`src/rtl/dac_multich_controller.sv`:
```
// dac_multich_controller
//   Multi-channel DAC command sequencer. After reset it sends the
//   internal-reference setup word (28'h8000001). It then waits in IDLE for a
//   frame trigger and writes every enabled channel's sample, in ascending
//   channel order, to the downstream SPI serializer via the go_DAC/trans
//   handshake. A start-timeout flags a serializer that never goes busy.
//
//   Build option: define DAC_CTRL_SYNC_UPDATE_EN for simultaneous update
//   (non-final words cmd 0, final word cmd 2). Undefined: every channel word
//   uses cmd 3 (write and update n).
//
// Ports
//   clk            rising-edge clock
//   reset_Async_n  asynchronous active-low reset
//   DAC_D          channel samples, channel k at [k*DW +: DW]
//   ch_en          channel enable mask, sampled at frame start
//   frame_go       frame trigger, level-sampled in IDLE
//   reinit         re-send setup word, sampled in IDLE (wins over frame_go)
//   trans          serializer busy
//   DAC_in         registered command word {cmd[3:0], addr[3:0], data[19:0]}
//   go_DAC         registered one-cycle transfer start pulse
//   busy           high whenever the sequencer is not idle
//   init_done      setup word completed at least once since reset
//   frame_done     one-cycle pulse at end of a frame
//   err            sticky start-timeout flag, cleared by reinit
module dac_multich_controller #(
  parameter int N_CH     = 4,
  parameter int DW       = 12,
  parameter int START_TO = 16
) (
  input  logic                 clk,
  input  logic                 reset_Async_n,
  input  logic [N_CH*DW-1:0]   DAC_D,
  input  logic [N_CH-1:0]      ch_en,
  input  logic                 frame_go,
  input  logic                 reinit,
  input  logic                 trans,
  output logic [27:0]          DAC_in,
  output logic                 go_DAC,
  output logic                 busy,
  output logic                 init_done,
  output logic                 frame_done,
  output logic                 err
);

  localparam logic [2:0] S_INIT_LD = 3'd0;
  localparam logic [2:0] S_IDLE    = 3'd1;
  localparam logic [2:0] S_GO      = 3'd2;
  localparam logic [2:0] S_WS      = 3'd3;
  localparam logic [2:0] S_WD      = 3'd4;
  localparam logic [2:0] S_NEXT    = 3'd5;

  localparam logic [27:0] SETUP_WORD = 28'h8000001;
  localparam logic [7:0]  TO_LAST    = 8'(START_TO - 1);

  logic [2:0]          state;
  logic                boot_pend;   // forces one setup pass out of reset
  logic                init_flag;   // current word is the setup word
  logic [7:0]          to_cnt;
  logic [3:0]          cur;
  logic [N_CH-1:0]     sh_en;
  logic [N_CH*DW-1:0]  sh_d;

  // Channel selection: in IDLE search the live inputs (captured on the same
  // edge), otherwise search the shadow mask above the current channel.
  logic [N_CH-1:0]     src_en;
  logic [N_CH*DW-1:0]  src_d;
  logic                sel_found;
  logic [3:0]          sel_ch;
  logic [DW-1:0]       sel_data;
  logic [19:0]         sel_d20;
  logic [3:0]          sel_cmd;
  logic [27:0]         sel_word;
`ifdef DAC_CTRL_SYNC_UPDATE_EN
  logic                sel_last;
`endif

  always_comb begin
    src_en    = (state == S_IDLE) ? ch_en : sh_en;
    src_d     = (state == S_IDLE) ? DAC_D : sh_d;
    sel_found = 1'b0;
    sel_ch    = '0;
    sel_data  = '0;
    for (int unsigned k = 0; k < N_CH; k++) begin
      if (!sel_found && src_en[k] && ((state == S_IDLE) || (4'(k) > cur))) begin
        sel_found = 1'b1;
        sel_ch    = 4'(k);
        sel_data  = src_d[k*DW +: DW];
      end
    end
    sel_d20 = 20'(sel_data) << (20 - DW);
`ifdef DAC_CTRL_SYNC_UPDATE_EN
    sel_last = 1'b1;
    for (int unsigned k = 0; k < N_CH; k++) begin
      if (src_en[k] && (4'(k) > sel_ch))
        sel_last = 1'b0;
    end
    sel_cmd = sel_last ? 4'd2 : 4'd0;
`else
    sel_cmd = 4'd3;
`endif
    sel_word = {sel_cmd, sel_ch, sel_d20};
  end

  // busy is registered alongside the state so it reads 0 during reset and
  // goes high on the first edge after release (state leaves IDLE for INIT_LD).
  always_ff @(posedge clk or negedge reset_Async_n) begin
    if (!reset_Async_n) begin
      state      <= S_IDLE;
      boot_pend  <= 1'b1;
      init_flag  <= 1'b0;
      to_cnt     <= '0;
      cur        <= '0;
      sh_en      <= '0;
      sh_d       <= '0;
      DAC_in     <= '0;
      go_DAC     <= 1'b0;
      busy       <= 1'b0;
      init_done  <= 1'b0;
      frame_done <= 1'b0;
      err        <= 1'b0;
    end else begin
      go_DAC     <= 1'b0;
      frame_done <= 1'b0;
      case (state)
        S_IDLE: begin
          if (boot_pend || reinit) begin
            boot_pend <= 1'b0;
            err       <= 1'b0;
            busy      <= 1'b1;
            state     <= S_INIT_LD;
          end else if (frame_go) begin
            sh_en <= ch_en;
            sh_d  <= DAC_D;
            if (sel_found) begin
              DAC_in <= sel_word;
              cur    <= sel_ch;
              busy   <= 1'b1;
              state  <= S_GO;
            end else begin
              frame_done <= 1'b1;
            end
          end
        end
        S_INIT_LD: begin
          DAC_in    <= SETUP_WORD;
          init_flag <= 1'b1;
          state     <= S_GO;
        end
        S_GO: begin
          go_DAC <= 1'b1;
          to_cnt <= '0;
          state  <= S_WS;
        end
        S_WS: begin
          // First WS edge coincides with the go_DAC cycle; trans is ignored there.
          if ((to_cnt != '0) && trans) begin
            state <= S_WD;
          end else if (to_cnt == TO_LAST) begin
            err   <= 1'b1;
            state <= S_NEXT;
          end else begin
            to_cnt <= to_cnt + 8'd1;
          end
        end
        S_WD: begin
          if (!trans)
            state <= S_NEXT;
        end
        S_NEXT: begin
          if (init_flag) begin
            init_flag <= 1'b0;
            init_done <= 1'b1;
            busy      <= 1'b0;
            state     <= S_IDLE;
          end else if (sel_found) begin
            DAC_in <= sel_word;
            cur    <= sel_ch;
            state  <= S_GO;
          end else begin
            frame_done <= 1'b1;
            busy       <= 1'b0;
            state      <= S_IDLE;
          end
        end
        default: begin
          busy  <= 1'b0;
          state <= S_IDLE;
        end
      endcase
    end
  end

endmodule

```
`config.mk`:
```
export PLATFORM = asap7
export DESIGN_NAME = dac_multich_controller
export DESIGN_NICKNAME = d
export VERILOG_FILES = /design/src/rtl/dac_multich_controller.sv
export SDC_FILE = /design/constraint.sdc
export NUM_CORES = 1
export LEC_CHECK = 0
export BUFFER_PORTS_ARGS = -buffer_cell BUFx2_ASAP7_75t_R
export CAP_MARGIN = 20
export CORE_UTILIZATION = 55
export CORNER = BC
export DETAILED_ROUTE_END_ITERATION = 16
export MAX_ROUTING_LAYER = M5
export PLACE_DENSITY = 0.8
export SLEW_MARGIN = 40
export SYNTH_ARGS = -nofsm -noshare
export SYNTH_HDL_FRONTEND = slang
export SYNTH_SLANG_ARGS = --single-unit
```
`constraint.sdc`:
```
# times in ps, capacitances in fF
create_clock -name clk -period 330 [get_ports clk]
set_clock_uncertainty 20 [all_clocks]
set_input_delay 0 -clock clk [delete_from_list [all_inputs] [get_ports clk]]
set_output_delay 0 -clock clk [all_outputs]
set_load 0.5 [all_outputs]
```
# Word level (Yosys, flattened, before mapping)
# Index checks and enable logic that the tools add are counted.
# totals
ramBits,0
romBits,0
latchBits,0
output_inout_bits,33
word_cells,121
in_bits,57
register_bits,102
memories,0
# classes
mul,0
n_mux,52
n_addsub,1
order_cmp,3
shifts,0
n_div,0
eq_ne,18
n_reduce_logical,32
n_bitwise,2
# ops
operator,n
28-bit 2-to-1 mux,4
28-bit case mux with 3 select lines,1
12-bit 2-to-1 mux,4
48-bit 2-to-1 mux,1
4-bit 2-to-1 mux,6
4-bit AND reduction,5
1-bit 2-to-1 mux,18
3-bit 2-to-1 mux,6
3-bit case mux with 6 select lines,1
8-bit 2-to-1 mux,2
8-bit case mux with 2 select lines,1
"2-bit inequality test, second input constant",7
"8-bit by 1-bit adder with 8-bit output, second input constant",1
"8-bit by 4-bit equality test with 1-bit output, second input constant",1
"2-bit by 4-bit greater-than comparator with 1-bit output, first input constant",2
1-bit logical AND,8
4-bit case mux with 2 select lines,1
2-bit nonzero test,4
8-bit nonzero test,1
"3-bit by 2-bit equality test with 1-bit output, second input constant",2
"3-bit equality test, second input constant",2
2-bit 2-to-1 mux,3
"3-bit by 2-bit inequality test with 1-bit output, second input constant",2
"3-bit inequality test, second input constant",2
other kinds (13),23

# Longest topological paths before layout
# Gate-level depths: netlist of run 1.
# logic_depth
word_depth,20
depth_mapped,10
mapped_depth_nobuf,6

# Least setup slack after synthesis of run 1
# OpenSTA, ideal clock, no wires.
# synth_timing
path_type,reg2reg
startpoint,reg state[1]
endpoint,reg DAC_in[12]
period_less_slack_ps,249.5
setup_time_ps,15.5
path_buffers,3
required_ps,294.5
arrival_time_ps,214.0
stages_incl_launch_ff,10
setup_slack_ps,80.5
path_cell_list,DFFASRHQNx1 BUFx6f NAND2x1 OR4x1 AO221x1 BUFx6f OR2x6 BUFx4f OA221x2 OAI22x1
# synth_between
elab_chain_cells,20
elab_cells_between_ends,36
classes_between,eq/ne (5); mux (15); reduce/logical (16)
# synth_rtl
element,line,text
"start, declared",56,logic [2:0] state;
"start signal, assigned",109,state <= S_IDLE;
"start signal, assigned",131,state <= S_INIT_LD;
"start signal, assigned",139,state <= S_GO;
3-bit by 1-bit equality test with 1-bit output,--,
4-bit 2-to-1 mux,79,src_en = (state == S_IDLE) ? ch_en : sh_en;
1-bit logical AND,85,if (!sel_found && src_en[k] && ((state == S_IDLE) || (4'(k) > cur))) begin
1-bit 2-to-1 mux,85,
1-bit zero test,85,
1-bit logical AND (2 in series),85,
1-bit 2-to-1 mux,85,
1-bit zero test,85,
1-bit logical AND (2 in series),85,
1-bit 2-to-1 mux,85,
1-bit zero test,85,
1-bit logical AND (2 in series),85,
12-bit 2-to-1 mux / 1-bit 2-to-1 mux (equally long branches),85,
28-bit 2-to-1 mux,"135, 176",
28-bit 2-to-1 mux,132,end else if (frame_go) begin
28-bit 2-to-1 mux,127,if (boot_pend || reinit) begin
28-bit case mux with 3 select lines,125,case (state)
"end signal, assigned",136,DAC_in <= sel_word;
"end signal, assigned",177,DAC_in <= sel_word;
"end, declared",38,"output logic [27:0] DAC_in,"
# Parallel ways exist; a longest one is shown, timed or not. The select of a mux whose other input is x is not followed.
# A chain may end at the register's enable or synchronous reset.

# Worst setup path after layout of run 1
# layout_timing
startpoint,reg state[1]
endpoint,reg DAC_in[17]
# The elaborated chain is that of the path after synthesis.

==> results.md, run 1 <==
Floorplan:
- The height of the chip is 12.78 µm.
- The total area inside the core boundary comes to 113.2 µm².
- Once the floorplan was initialized, standard cells occupied 56.50% of the core.
- From left edge to right edge, the die measures 12.78 µm.
- 90 I/O pins were placed.
- The floorplan step defined a die boundary enclosing 163.4 µm².
- The floorplan has 39 rows.

Worst hold path:
- The worst min-delay path class is input pin to flip-flop.
- The hold path startpoint is ch_en[0].
- Along the worst hold path, the cell count comes to 7.
- The worst hold path terminates at cur[1]$_DFFE_PN0P_.

Detailed routing:
- The detailed-route via count is 5,986.
- The total wire length after detailed routing is 1826 µm.
- Dividing the detail-routed via count by the number of cells gives 6.450.
- The DRC violation count after routing is 0.
- The count of nets left with antenna violations after detail routing is 0.
- The iteration-0 DRC count of the detailed router is 162.
- The number of optimization iterations in the first detailed-route pass is 4.
- Dividing the detail-routed wire length by the instance count gives 1.968 µm.

Final layout:
- The layout-stage area growth over the synthesis result is 47.94%.
- The area used by multi-input combinational logic is 30.24 µm².
- After routing the design area is 94.58 µm².
- In the final layout, the share of cells above drive strength 1 is 51.41%.
- The layout has 447 filler cells.
- In the final design database the tool counted 902 nets.
- 0 antenna diodes ended up in the layout.
- In the final layout, flip-flops and latches occupy 28.43 µm².

Worst setup path:
- STA classifies the critical path startpoint as a flip-flop.
- The worst reg-to-reg setup slack is 19 ps.
- The kind of end point of the critical path is a flip-flop.
- The startpoint of the lowest-slack register-to-register path is state[1]$_DFFE_PN0P_.
- The critical setup path kind is flip-flop to flip-flop.
- The depth of the worst register-to-register path is 8.
- The data required time of the critical path is 345 ps.
- Data on the critical path arrives at its endpoint at 326 ps.
- The largest fanout of any net on the critical path is 29.
- In this run the critical register-to-register path is captured at DAC_in[17]$_DFFE_PN0P_.

Timing:
- Timing would allow up to 3216 MHz.
- The share of the clock period used by the worst path is 94.23%.
- In the final timing run, aggregate negative setup slack is 0 ps.
- Setup violations remaining at the end of the flow were counted as 0.
- Setup repair after global routing left no endpoint under its margin.
- The worst hold slack is 3.423 ps.
- The post-layout worst setup margin is 19.03 ps.
- The number of pins with negative max-slew slack in the final report is 0.
- The time the worst path needs with I/O delays and setup is 311.0 ps.
- The number of hold violations in the final report is 0.
- For the pin with the worst max-slew slack, the measured transition is 169.4 ps.
- The relative max-transition margin is 47.05%.

Pwr:
- The ratio of total power to cell area is 24,310 mW/mm².
- The total power consumption of the routed design is 2.299 mW.
- The leakage power total is 48.36 nW.
- The worst ir drop on vdd is 12.62 mV.

CTS:
- The buffer depth of the longest clock path is 2.
- The clock net in this run drives a total of 75 sinks.
- The clock reaches the later pin of the worst-skew pair after 48 ps.
- The number of clock buffers added by TritonCTS is 9.
- CTS built an H-tree with a depth of 3.
- After clock tree synthesis, the clock-pin slew on the worst setup and hold paths is 18 ps.
- TritonCTS built the clock tree.
- The buffer type at the clock tree root is BUFx4_ASAP7_75t_R.
- The number of gates resized after CTS is 0.

Logic synthesis:
- After synthesis, the largest area contributor takes up 44.47% of total cell area.
- Averaged over all synthesized cells, the footprint is 0.1453 µm².
- Synthesis instantiated 34 different standard cells from the library.
- The combined area of all synthesized cells is 63.93 µm².
- The number of synthesis warnings is 1.
- The register bit total from synthesis is 75.
- The portion of the post-synthesis area used by sequential elements is 44.47%.
- After technology mapping, the gate count stands at 440.
- By area the synthesized netlist is led by DFFASRHQNx1_ASAP7_75t_R (44%), AO21x1_ASAP7_75t_R (8.2%), NOR2x1_ASAP7_75t_R (7.5%).
- The largest area contributor in the netlist is DFFASRHQNx1_ASAP7_75t_R.
- Of all flip-flops after synthesis, the portion carrying an async set or reset was 100.0%.
- In the synthesized netlist the dominant register cell turns out to be DFFASRHQNx1_ASAP7_75t_R.

Place:
- The final weighted congestion in routability-driven placement is 0.6632.
- Summed over all nets, the half-perimeter wirelength after detailed placement is 987.9 µm.
- The number of I/O port buffers is 79.
- In this run the cell area measured after placement is 73.00 µm².
- The post-placement setup slack is 36.55 ps.

Run status:
- The run finished with clean final reports.

Global route:
- The first-pass GRT wire length is 2350 µm.
- The via count of the first global-routing pass is 4,889.
- The pin count of the biggest net entering global routing is 45.
- For this run the aggregate overflow at the end of global routing stands at 0.
- The global router's overall resource usage is 14.17%.

Flow run:
- The tool flagged a number of max-cap violations equal to 0.
## layer usage
metal  vias to the layer above  global-route usage [%]  wire length, µm
M2                        3174                   25.09              543
M1                        2230                       -                -
M4                          63                   2.672              219
M5                           0                   3.737               63
M6                           0                       -                0
M3                         519                   21.89             1000
M7                           -                       -                0
## layout make-up
type,instances,area share [%]
repair buffers,351,27.36
inverters,39,1.804
tie cells,85,3.931
multi-input cells,284,31.97
flip-flops and latches,75,30.06
well taps,78,2.405
clock buffers,15,2.389
clock inverters,1,0.07708
## registers in the layout (all words and copies together), names as in the netlist
signal / count
boot_pend: 1
init_done: 1
frame_done: 1
DAC_in: 16
cur: 2
go_DAC: 1
sh_d: 36
state: 3
busy: 1
init_flag: 1
sh_en: 3
err: 1
to_cnt: 8
## where the power goes
part / leakage, nW / internal (mW) / switching (mW)
clock: 2.03 / 0.182 / 0.124
combinational: 37.9 / 0.670 / 0.641
sequential: 8.45 / 0.546 / 0.138
## cell usage in the layout, fill, tap and decap left out, drive strengths merged
| cell type | n |
|---|---|
| OAI21 | 10 |
| AND4 | 6 |
| OR3 | 4 |
| AO31 | 1 |
| AO221 | 2 |
| AOI22 | 14 |
| NAND2 | 29 |
| AND2 | 8 |
| OA221 | 12 |
| OA33 | 1 |
| OA211 | 5 |
| OA22 | 1 |
| AO32 | 1 |
| AND3 | 10 |
| AOI21 | 7 |
| AO21 | 60 |
| TIELO | 10 |
| BUF | 366 |
| NOR2 | 55 |
| OR2 | 7 |
| INV | 40 |
| DFFASRHQN | 75 |
| OR4 | 4 |
| OA31 | 1 |
| OAI22 | 13 |
| TIEHI | 75 |
| OA21 | 33 |
## how the worst max path moves through the flow
stage | end | startpoint | depth (start not counted) | slack (ps)
2_1_floorplan | DAC_in[12]$_DFFE_PN0P_ | state[1]$_DFFE_PN0P_ | 9 | 81
3_3_place_gp | DAC_in[14]$_DFFE_PN0P_ | state[1]$_DFFE_PN0P_ | 6 | 42
3_5_place_dp | DAC_in[13]$_DFFE_PN0P_ | state[1]$_DFFE_PN0P_ | 6 | 37
4_1_cts | state[0]$_DFFE_PN1P_ | state[2]$_DFFE_PN0P_ | 7 | 32
5_1_grt | DAC_in[19]$_DFFE_PN0P_ | state[1]$_DFFE_PN0P_ | 8 | 15
6_report | DAC_in[17]$_DFFE_PN0P_ | state[1]$_DFFE_PN0P_ | 8 | 19
## cells in the mapped netlist (2+ instances only)
cell type,number
BUFx3_ASAP7_75t_R,2
OR3x1_ASAP7_75t_R,4
AO221x1_ASAP7_75t_R,2
AND2x2_ASAP7_75t_R,6
BUFx2_ASAP7_75t_R,32
AND3x1_ASAP7_75t_R,10
NOR2x1_ASAP7_75t_R,55
OAI21x1_ASAP7_75t_R,10
AND2x4_ASAP7_75t_R,2
BUFx6f_ASAP7_75t_R,4
AO21x1_ASAP7_75t_R,60
AOI22x1_ASAP7_75t_R,14
OA211x2_ASAP7_75t_R,5
DFFASRHQNx1_ASAP7_75t_R,75
OR4x1_ASAP7_75t_R,4
OA21x2_ASAP7_75t_R,33
OA221x2_ASAP7_75t_R,12
OAI22x1_ASAP7_75t_R,13
OR2x2_ASAP7_75t_R,6
INVx1_ASAP7_75t_R,39
AND4x1_ASAP7_75t_R,6
AOI21x1_ASAP7_75t_R,7
NAND2x1_ASAP7_75t_R,28
## per-stage QoR
stage                     util [%]  std cells
after floorplan                  -        523
after global placement       64.51        648
after detailed placement     64.51        648
after CTS                    75.34        800
after global routing         83.58        928
final                        83.58        928
## timing repair
item | CTS | global route
endpoints found under the hold margin | 114 | 54
setup buffers | 0 | 0
hold buffers | 136 | 128
## cells by family after synthesis
group / count (synthesis) / synth area share, %
AOI/OAI and AO/OA: 161 / 29.83
and+or+nand+nor: 123 / 17.47
buffers and inverters: 79 / 8.096
DFF: 75 / 44.47
other: 2 / 0.1368
## worst max-delay path: stages (launching register included)
cell and delay, ps:
DFFASRHQNx1_ASAP7_75t_R 73, AND2x4_ASAP7_75t_R 28, AND2x4_ASAP7_75t_R 19, BUFx3_ASAP7_75t_R 35, AOI21x1_ASAP7_75t_R 13, OR2x2_ASAP7_75t_R 36
OA221x2_ASAP7_75t_R 35, BUFx2_ASAP7_75t_R 15, OAI22x1_ASAP7_75t_R 12
No activity file was read; power rests on OpenSTA's default activity.
==> run 2: changes to the inputs <==
--- a/config.mk
+++ b/config.mk
@@ -7,6 +7,7 @@
 export LEC_CHECK = 0
 export BUFFER_PORTS_ARGS = -buffer_cell BUFx2_ASAP7_75t_R
 export CAP_MARGIN = 20
+export CORE_MARGIN = 1.5
 export CORE_UTILIZATION = 55
 export CORNER = BC
 export DETAILED_ROUTE_END_ITERATION = 16
==> run 2 against run 1 <==
Against the previous run: first-iteration DRC count fell by 1.9%; critical endpoint is now state[0]$_DFFE_PN1P_; combinational power about the same; sequential share of layout area rose by 0.12 points; power fell by 2.1%; setup slack gained 13 ps; worst hold slack got worse by 0.86 ps; largest cell class unchanged; sequential cell count stayed put; via count up 2.7%; wire length grew 3.2%; final area is 0.40% lower; count of clock-buffer cells in the layout down 2.
==> results.md, run 2 (same netlist as run 1, synthesis figures left out) <==
Run status:
- The flow ran to the end, and the final reports show no timing, DRC or antenna violations.

Final layout:
- The layout-stage area growth over the synthesis result is 47.34%.
- The non-filler instance count after layout was 931 (+0.32%).
- The total inserted antenna cells was 0 (unchanged).
- In the final layout, the registers with the most flip-flops are sh_d x36, DAC_in x16, to_cnt x8.
- The flip-flop count of the largest register after layout was 36 (unchanged).
- The most common library cell in the layout ignoring fill and taps is BUFx2_ASAP7_75t_R.
- The utilization after layout is 83.25% (-0.33 points).
- In the layout the commonest cells are BUFx2_ASAP7_75t_R (344), DFFASRHQNx1_ASAP7_75t_R (75), TIEHIx1_ASAP7_75t_R (75), AO21x1_ASAP7_75t_R (60), NOR2x1_ASAP7_75t_R (55).
- The post-layout instance area came to 94.20 µm² (-0.40%).
- The total number of nets in the final design came to 905 (+0.33%).
- The layout cell share with drive strength beyond 1 is 51.58% (+0.17 points).
- Ranked by flip-flop count, first place goes to sh_d.

Detailed routing:
- The count of nets left with antenna violations after detail routing was 0 (unchanged).
- The DRC violation count after routing is 0 (unchanged).
- The number of optimization iterations in the first detailed-route pass is 3 (-1).
- The wire length on M2 is 563 µm (+3.7%).
- The M4 wirelength from detailed routing is 236 µm (+7.8%).
- The total wire length after detailed routing is 1885 µm (+3.2%).
- The average detailed-routed wire length per instance is 2.025 µm (+2.9%).
- The detailed-route via count is 6,147 (+2.7%).
- The iteration-0 DRC count of the detailed router came to 159 (-1.9%).
- The detailed-route vias per instance came to 6.603 (+2.4%).
- The amount of wire on M3 after detailed routing is 1003 µm (+0.30%).

Worst setup path:
- The endpoint of the most critical register-to-register path is state[0]$_DFFE_PN1P_.
- By startpoint and endpoint, the worst setup path is classified as flip-flop to flip-flop.
- The worst stage delay on the critical path came to 69 ps (-5 ps).
- The critical path depth came to 7 (-1).
- The signal on the critical path passes through INVx1, OR3x1, AO221x1, AND2x2, NAND2x1, OA33x2, BUFx2.
- The kind of launch point of the worst setup path is a flip-flop.
- In this run the worst setup path terminates at state[0]$_DFFE_PN1P_.
- The slowest stage of the critical path belongs to the cell DFFASRHQNx1_ASAP7_75t_R.
- The worst reg-to-reg setup slack is 33 ps (+13 ps).
- The depth of the worst register-to-register path came to 7 (-1).
- The largest fanout of any net on the critical path is 10 (-66%).
- The data arrival at the endpoint of the critical path is 311 ps (-14 ps).
- The cell family contributing the most delay on the critical path is simple AND/OR/NAND/NOR gates.
- The critical path starts at state[2]$_DFFE_PN0P_.
- The data required time of the critical path is 344 ps (about the same).
- STA classifies the critical path endpoint as a flip-flop.
- In this run the critical register-to-register path is launched from state[2]$_DFFE_PN0P_.
- The number of buffer and inverter stages on the critical path is 2 (unchanged).

Place:
- The placed instance area is 73.15 µm² (+0.20%).
- The post-placement setup slack was 47.40 ps (+10.85 ps).
- The total instance count after detailed placement is 651 (+0.46%).
- The number of I/O port buffers is 79 (unchanged).
- The post-DP HPWL came to 1005 µm (+1.8%).
- The final weighted congestion in routability-driven placement is 0.6081 (-8.3%).

CTS:
- The buffer type at the clock tree root is BUFx4_ASAP7_75t_R.
- The clock net sink count is 75 (unchanged).
- The worst-skew pair later-pin latency came to 49 ps (about the same).
- The clock slew at the register clock pins of the worst setup and hold paths is 18 ps (about the same).
- The maximum level of the CTS H-tree is 3 (unchanged).
- The buffer depth of the longest clock path is 2 (unchanged).
- The CTS buffer count is 9 (unchanged).
- The count of buffers added by post-CTS timing repair for setup is 0 (unchanged).
- TritonCTS built the clock tree.

Floorplan:
- The starting density of the core is 56.50% (unchanged).
- The area of the core is 113.2 µm² (unchanged).
- The I/O pin count came to 90 (unchanged).
- The height of the chip is 13.78 µm (+7.8%).
- The full die area is 189.9 µm² (+16%).
- The placement row count was 39 (unchanged).
- The die extent in x is 13.78 µm (+7.8%).

Timing:
- The accumulated negative setup slack is 0 ps (unchanged).
- The relative max-transition margin is 44.82% (-2.2 points).
- The number of hold violations in the final report is 0 (unchanged).
- The worst hold slack is 2.566 ps (-0.8573 ps).
- The final setup violation count came to 0 (unchanged).
- Setup repair after global routing left no endpoint under its margin.
- The time the worst path needs with I/O delays and setup is 297.5 ps (-13.49 ps).
- The share of the clock period used by the worst path is 90.15% (-4.1 points).
- The post-layout worst setup margin is 32.52 ps (+13.49 ps).
- The number of pins with negative max-slew slack in the final report was 0 (unchanged).
- The maximum clock frequency is 3362 MHz (+4.5%).
- The slew at the pin closest to its max-slew limit is 176.6 ps (+7.136 ps).

Global route:
- The global router's overall resource usage is 12.47% (-1.7 points).
- The first-pass GRT wire length came to 2413 µm (+2.7%).
- The overflow left after global routing is 0 (unchanged).
- The pin count of the biggest net entering global routing is 50 (+11%).
- The via count of the first global-routing pass came to 4,954 (+1.3%).

Flow run:
- The max capacitance violation total is 0 (unchanged).

Pwr:
- The relative contribution of the clock network to total power is 11.0% (-2.3 points).
- The total power consumption of the routed design is 2.251 mW (-2.1%).
- The relative contribution of combinational cells to total power is 58.9% (+1.9 points).
- The leakage power total is 47.85 nW (-1.1%).
- The switching fraction of total power was 40.47% (+1.2 points).
- The relative contribution of sequential cells to total power is 30.1% (+0.4 points).
- The cell-internal power was 1.340 mW (-4.1%).
- The ratio of total power to cell area is 23,890 mW/mm² (-1.7%).
- The worst ir drop on vdd is 14.47 mV (+15%).
- The switching power summed over all nets is 0.9109 mW (+0.98%).

Worst hold path:
- In this run the worst hold path is classified as input pin to flip-flop.
-- run 2: timing repair --
item / 4_1_cts / 5_1_grt
hold buffers: 134 / 130
hold endpoints to repair: 119 / 100
gates resized for setup: 0 / 0
-- run 2: worst min-delay path by stage --
stage                             start                    end  slack, ps  cells past startpoint
final                          ch_en[0]     cur[1]$_DFFE_PN0P_          3                      7
after detailed placement      DAC_D[41]   sh_d[41]$_DFFE_PN0P_         -3                      2
after CTS                 reset_Async_n   sh_en[3]$_DFFE_PN0P_        -35                      1
after global routing           ch_en[0]     cur[1]$_DFFE_PN0P_          1                      7
after floorplan           reset_Async_n  boot_pend$_DFFE_PN1P_        -46                      0
after global placement        DAC_D[35]   sh_d[35]$_DFFE_PN0P_         -3                      2
-- run 2: power by group through the flow --
| stage | logic [mW] | registers, mW | clock network, mW |
|---|---|---|---|
| floorplan | 0.972 | 0.663 | 0 |
| global placement | 1.05 | 0.678 | 0 |
| detailed placement | 1.06 | 0.683 | 0 |
| CTS | 1.20 | 0.670 | 0.245 |
| global route | 1.37 | 0.683 | 0.257 |
| finish | 1.33 | 0.677 | 0.248 |
-- run 2: per-layer routing --
layer | vias up | track usage (%) | part of all wire (%)
M4 | 74 | 1.641 | 13
M7 | - | - | 0
M5 | 0 | 4.213 | 4.4
M2 | 3286 | 22.43 | 30
M3 | 551 | 18.68 | 53
M1 | 2236 | - | -
M6 | 0 | - | 0
-- run 2: worst reg2reg max path, stage by stage (launching register included) --
cell and delay (ps):
DFFASRHQNx1_ASAP7_75t_R 69, INVx1_ASAP7_75t_R 25, OR3x1_ASAP7_75t_R 44, AO221x1_ASAP7_75t_R 49, AND2x2_ASAP7_75t_R 27, NAND2x1_ASAP7_75t_R 15, OA33x2_ASAP7_75t_R 25, BUFx2_ASAP7_75t_R 13
-- run 2: final cells by class --
type | count | area, µm²
Clock buffer | 13 | 1.575
Inverter | 39 | 1.706
Clock inverter | 3 | 0.2333
Tie cell | 85 | 3.718
Multi-Input combinational cell | 284 | 30.24
Fill cell | 439 | 18.95
Tap cell | 78 | 2.274
Timing Repair Buffer | 354 | 26.03
Sequential cell | 75 | 28.43
==> run 3: changes to the inputs <==
==> constraint.sdc (replaced) <==
# times in ps, capacitances in fF
create_clock -name clk -period 330 [get_ports clk]
set_clock_uncertainty 20 [all_clocks]
set_input_delay 49.5 -clock clk [delete_from_list [all_inputs] [get_ports clk]]
set_output_delay 49.5 -clock clk [all_outputs]
set_load 0.5 [all_outputs]
==> run 3 against run 2 <==
Against the previous run: register-to-register slack improved by 12 ps; via count fell by 24%; critical path depth fell by 1; clock power fell by 20%; combinational power fell by 20%; power fell by 13%; first-iteration DRC count fell by 16%; highest routed layer unchanged; global-route usage fell by 1.5 points; worst hold slack improved by 2.1 ps; wire length fell by 30%; critical path type unchanged.
==> results.md, run 3 (same netlist as run 1, synthesis figures left out) <==
Run status:
- The flow ran to the end, and the final reports show no timing, DRC or antenna violations.

Worst setup path:
- The data required time of the critical path is 344 ps (about the same).
- The kind of end point of the critical path is a flip-flop.
- The largest fanout of any net on the critical path is 10 (unchanged).
- The slowest cell on the critical path is DFFASRHQNx1_ASAP7_75t_R.
- The worst reg-to-reg setup slack was 44 ps (+12 ps).
- The data arrival at the endpoint of the critical path is 300 ps (-12 ps).
- Traced cell by cell, the critical path runs through INVx1, OR3x1, AO221x1, OAI21x1, OA211x2, NOR2x1.
- By startpoint and endpoint, the worst setup path is classified as flip-flop to flip-flop.
- The worst stage delay on the critical path is 67 ps (about the same).
- The kind of launch point of the worst setup path is a flip-flop.

Place:
- The post-placement setup slack is 47.76 ps (+0.3549 ps).
- The placed instance area was 73.09 µm² (about the same).
- The total instance count after detailed placement is 649 (-0.31%).
- The number of I/O port buffers is 79 (unchanged).
- The final weighted congestion in routability-driven placement was 0.6040 (-0.67%).
- The post-DP HPWL is 992 µm (-1.3%).

Final layout:
- The register with the most flip-flops is sh_d.
- The flip-flop count of the largest register after layout is 36 (unchanged).
- The utilization after layout was 68.07% (-15 points).
- The total number of nets in the final design is 675 (-25%).
- The top cell types in the final layout, fill and taps aside, are BUFx2_ASAP7_75t_R (118), DFFASRHQNx1_ASAP7_75t_R (75), TIEHIx1_ASAP7_75t_R (75), AO21x1_ASAP7_75t_R (60), NOR2x1_ASAP7_75t_R (55).
- The area growth from synthesis to layout is 20.48%.
- The layout cell share with drive strength beyond 1 came to 33.39% (-18 points).
- The post-layout instance area came to 77.03 µm² (-18%).
- The non-filler instance count after layout is 698 (-25%).
- The largest registers in the layout are sh_d x36, DAC_in x16, to_cnt x8.
- The most common library cell in the layout ignoring fill and taps is BUFx2_ASAP7_75t_R.
- The total inserted antenna cells is 0 (unchanged).

Timing:
- The slew at the pin closest to its max-slew limit came to 147.2 ps (-29.38 ps).
- The number of pins with negative max-slew slack in the final report was 0 (unchanged).
- The share of the clock period used by the worst path came to 86.54% (-3.6 points).
- The final setup violation count is 0 (unchanged).
- The accumulated negative setup slack is 0 ps (unchanged).
- The maximum clock frequency is 3502 MHz (+4.2%).
- The worst hold slack is 4.666 ps (+2.100 ps).
- The number of hold violations in the final report is 0 (unchanged).
- The post-layout worst setup margin was 44.41 ps (+11.89 ps).
- The time the worst path needs with I/O delays and setup is 285.6 ps (-11.89 ps).
- The relative max-transition margin is 54.00% (+9.2 points).
- Setup repair after global routing left no endpoint under its margin.

Detailed routing:
- The wire length on M2 is 506 µm (-10%).
- The DRC violation count after routing is 0 (unchanged).
- The amount of wire on M3 after detailed routing is 614 µm (-39%).
- The total wire length after detailed routing is 1325 µm (-30%).
- The detailed-route via count is 4,702 (-24%).
- The count of nets left with antenna violations after detail routing is 0 (unchanged).
- The detailed-route vias per instance is 6.736 (+2.0%).
- The iteration-0 DRC count of the detailed router is 134 (-16%).
- The M4 wirelength from detailed routing was 135 µm (-43%).
- The number of optimization iterations in the first detailed-route pass came to 4 (+1).
- The average detailed-routed wire length per instance was 1.898 µm (-6.2%).

CTS:
- The buffer depth of the longest clock path came to 2 (unchanged).
- The CTS buffer count is 9 (unchanged).
- The buffer type at the clock tree root is BUFx4_ASAP7_75t_R.
- The CTS tree is done.
- The worst-skew pair later-pin latency is 46 ps (-3 ps).
- The clock slew at the register clock pins of the worst setup and hold paths is 17 ps (-2 ps).
- The count of buffers added by post-CTS timing repair for setup came to 0 (unchanged).
- The maximum level of the CTS H-tree is 3 (unchanged).
- The clock net sink count was 75 (unchanged).

Pwr:
- The total power consumption of the routed design is 1.947 mW (-13%).
- The ratio of total power to cell area came to 25,280 mW/mm² (+5.8%).
- The worst ir drop on vdd came to 10.64 mV (-26%).
- The leakage power total is 36.36 nW (-24%).

Global route:
- The global router's overall resource usage is 11.01% (-1.5 points).
- The via count of the first global-routing pass is 4,420 (-11%).
- The first-pass GRT wire length came to 2144 µm (-11%).
- The overflow left after global routing is 0 (unchanged).
- The pin count of the biggest net entering global routing is 42 (-16%).

Flow run:
- The max capacitance violation total is 0 (unchanged).

Floorplan:
- The starting density of the core is 56.50% (unchanged).
- The full die area came to 189.9 µm² (unchanged).
- The area of the core is 113.2 µm² (unchanged).
- The placement row count is 39 (unchanged).
- The I/O pin count was 90 (unchanged).
- The die extent in x is 13.78 µm (unchanged).
- The height of the chip came to 13.78 µm (unchanged).

Worst hold path:
- The worst min-delay path class is input pin to async pin.
[run 3: cell count changes in the layout (fill, tap and decap cells not counted)]
cell,change
INVx4_ASAP7_75t_R,-1
BUFx6f_ASAP7_75t_R,+2
BUFx12_ASAP7_75t_R,-1
BUFx2_ASAP7_75t_R,-226
INVx3_ASAP7_75t_R,-2
BUFx3_ASAP7_75t_R,-4
BUFx8_ASAP7_75t_R,-1
[run 3: timing repair]
| action | in CTS | in global routing |
|---|---|---|
| endpoints found under the hold margin | 36 | 0 |
| hold buffers | 36 | 0 |
| gates resized for setup | 0 | 0 |
[run 3: per-layer routing]
metal,GRT usage (%),vias up,share of wire (%)
M4,1.682,57,10
M6,-,0,0
M3,15.77,337,46
M5,3.602,0,5.2
M2,20.53,2535,38
M1,-,1773,-
M7,-,-,0
[run 3: where the power goes]
| group | internal, mW | total [mW] | leakage [nW] | switching, mW |
|---|---|---|---|---|
| Combinational | 0.510 | 1.07 | 26.9 | 0.563 |
| Clock | 0.0903 | 0.199 | 0.968 | 0.109 |
| Sequential | 0.549 | 0.675 | 8.45 | 0.126 |
[run 3: layout make-up]
| class | count | area, µm² |
|---|---|---|
| repair buffers | 124 | 9.346 |
| well taps | 78 | 2.274 |
| fillers | 573 | 36.13 |
| inverters | 39 | 1.706 |
| flip-flops and latches | 75 | 28.43 |
| multi-input cells | 284 | 30.24 |
| clock buffers | 13 | 1.312 |
| tie cells | 85 | 3.718 |
[run 3: worst paths after layout]
path / startpoint / to / cells after the start
min in group clk: ch_en[1] / sh_en[1]$_DFFE_PN0P_ / 3
worst min-delay path: reset_Async_n / init_done$_DFFE_PN0P_ / 1
worst max-delay path: state[2]$_DFFE_PN0P_ / to_cnt[6]$_DFFE_PN0P_ / 6
worst min register to register: init_done$_DFFE_PN0P_ / init_done$_DFFE_PN0P_ / 1
worst max register to register: state[2]$_DFFE_PN0P_ / to_cnt[6]$_DFFE_PN0P_ / 6
max in group asynchronous: reset_Async_n / DAC_in[19]$_DFFE_PN0P_ / 2
[run 3: critical path, delay by kind of cell, from the launching register on]
kind / cells / cell delay, ps
AO/OA/AOI/OAI: 3 / 116
buffers and inverters: 1 / 27
flip-flops: 1 / 67
AND/OR/NAND/NOR: 2 / 42
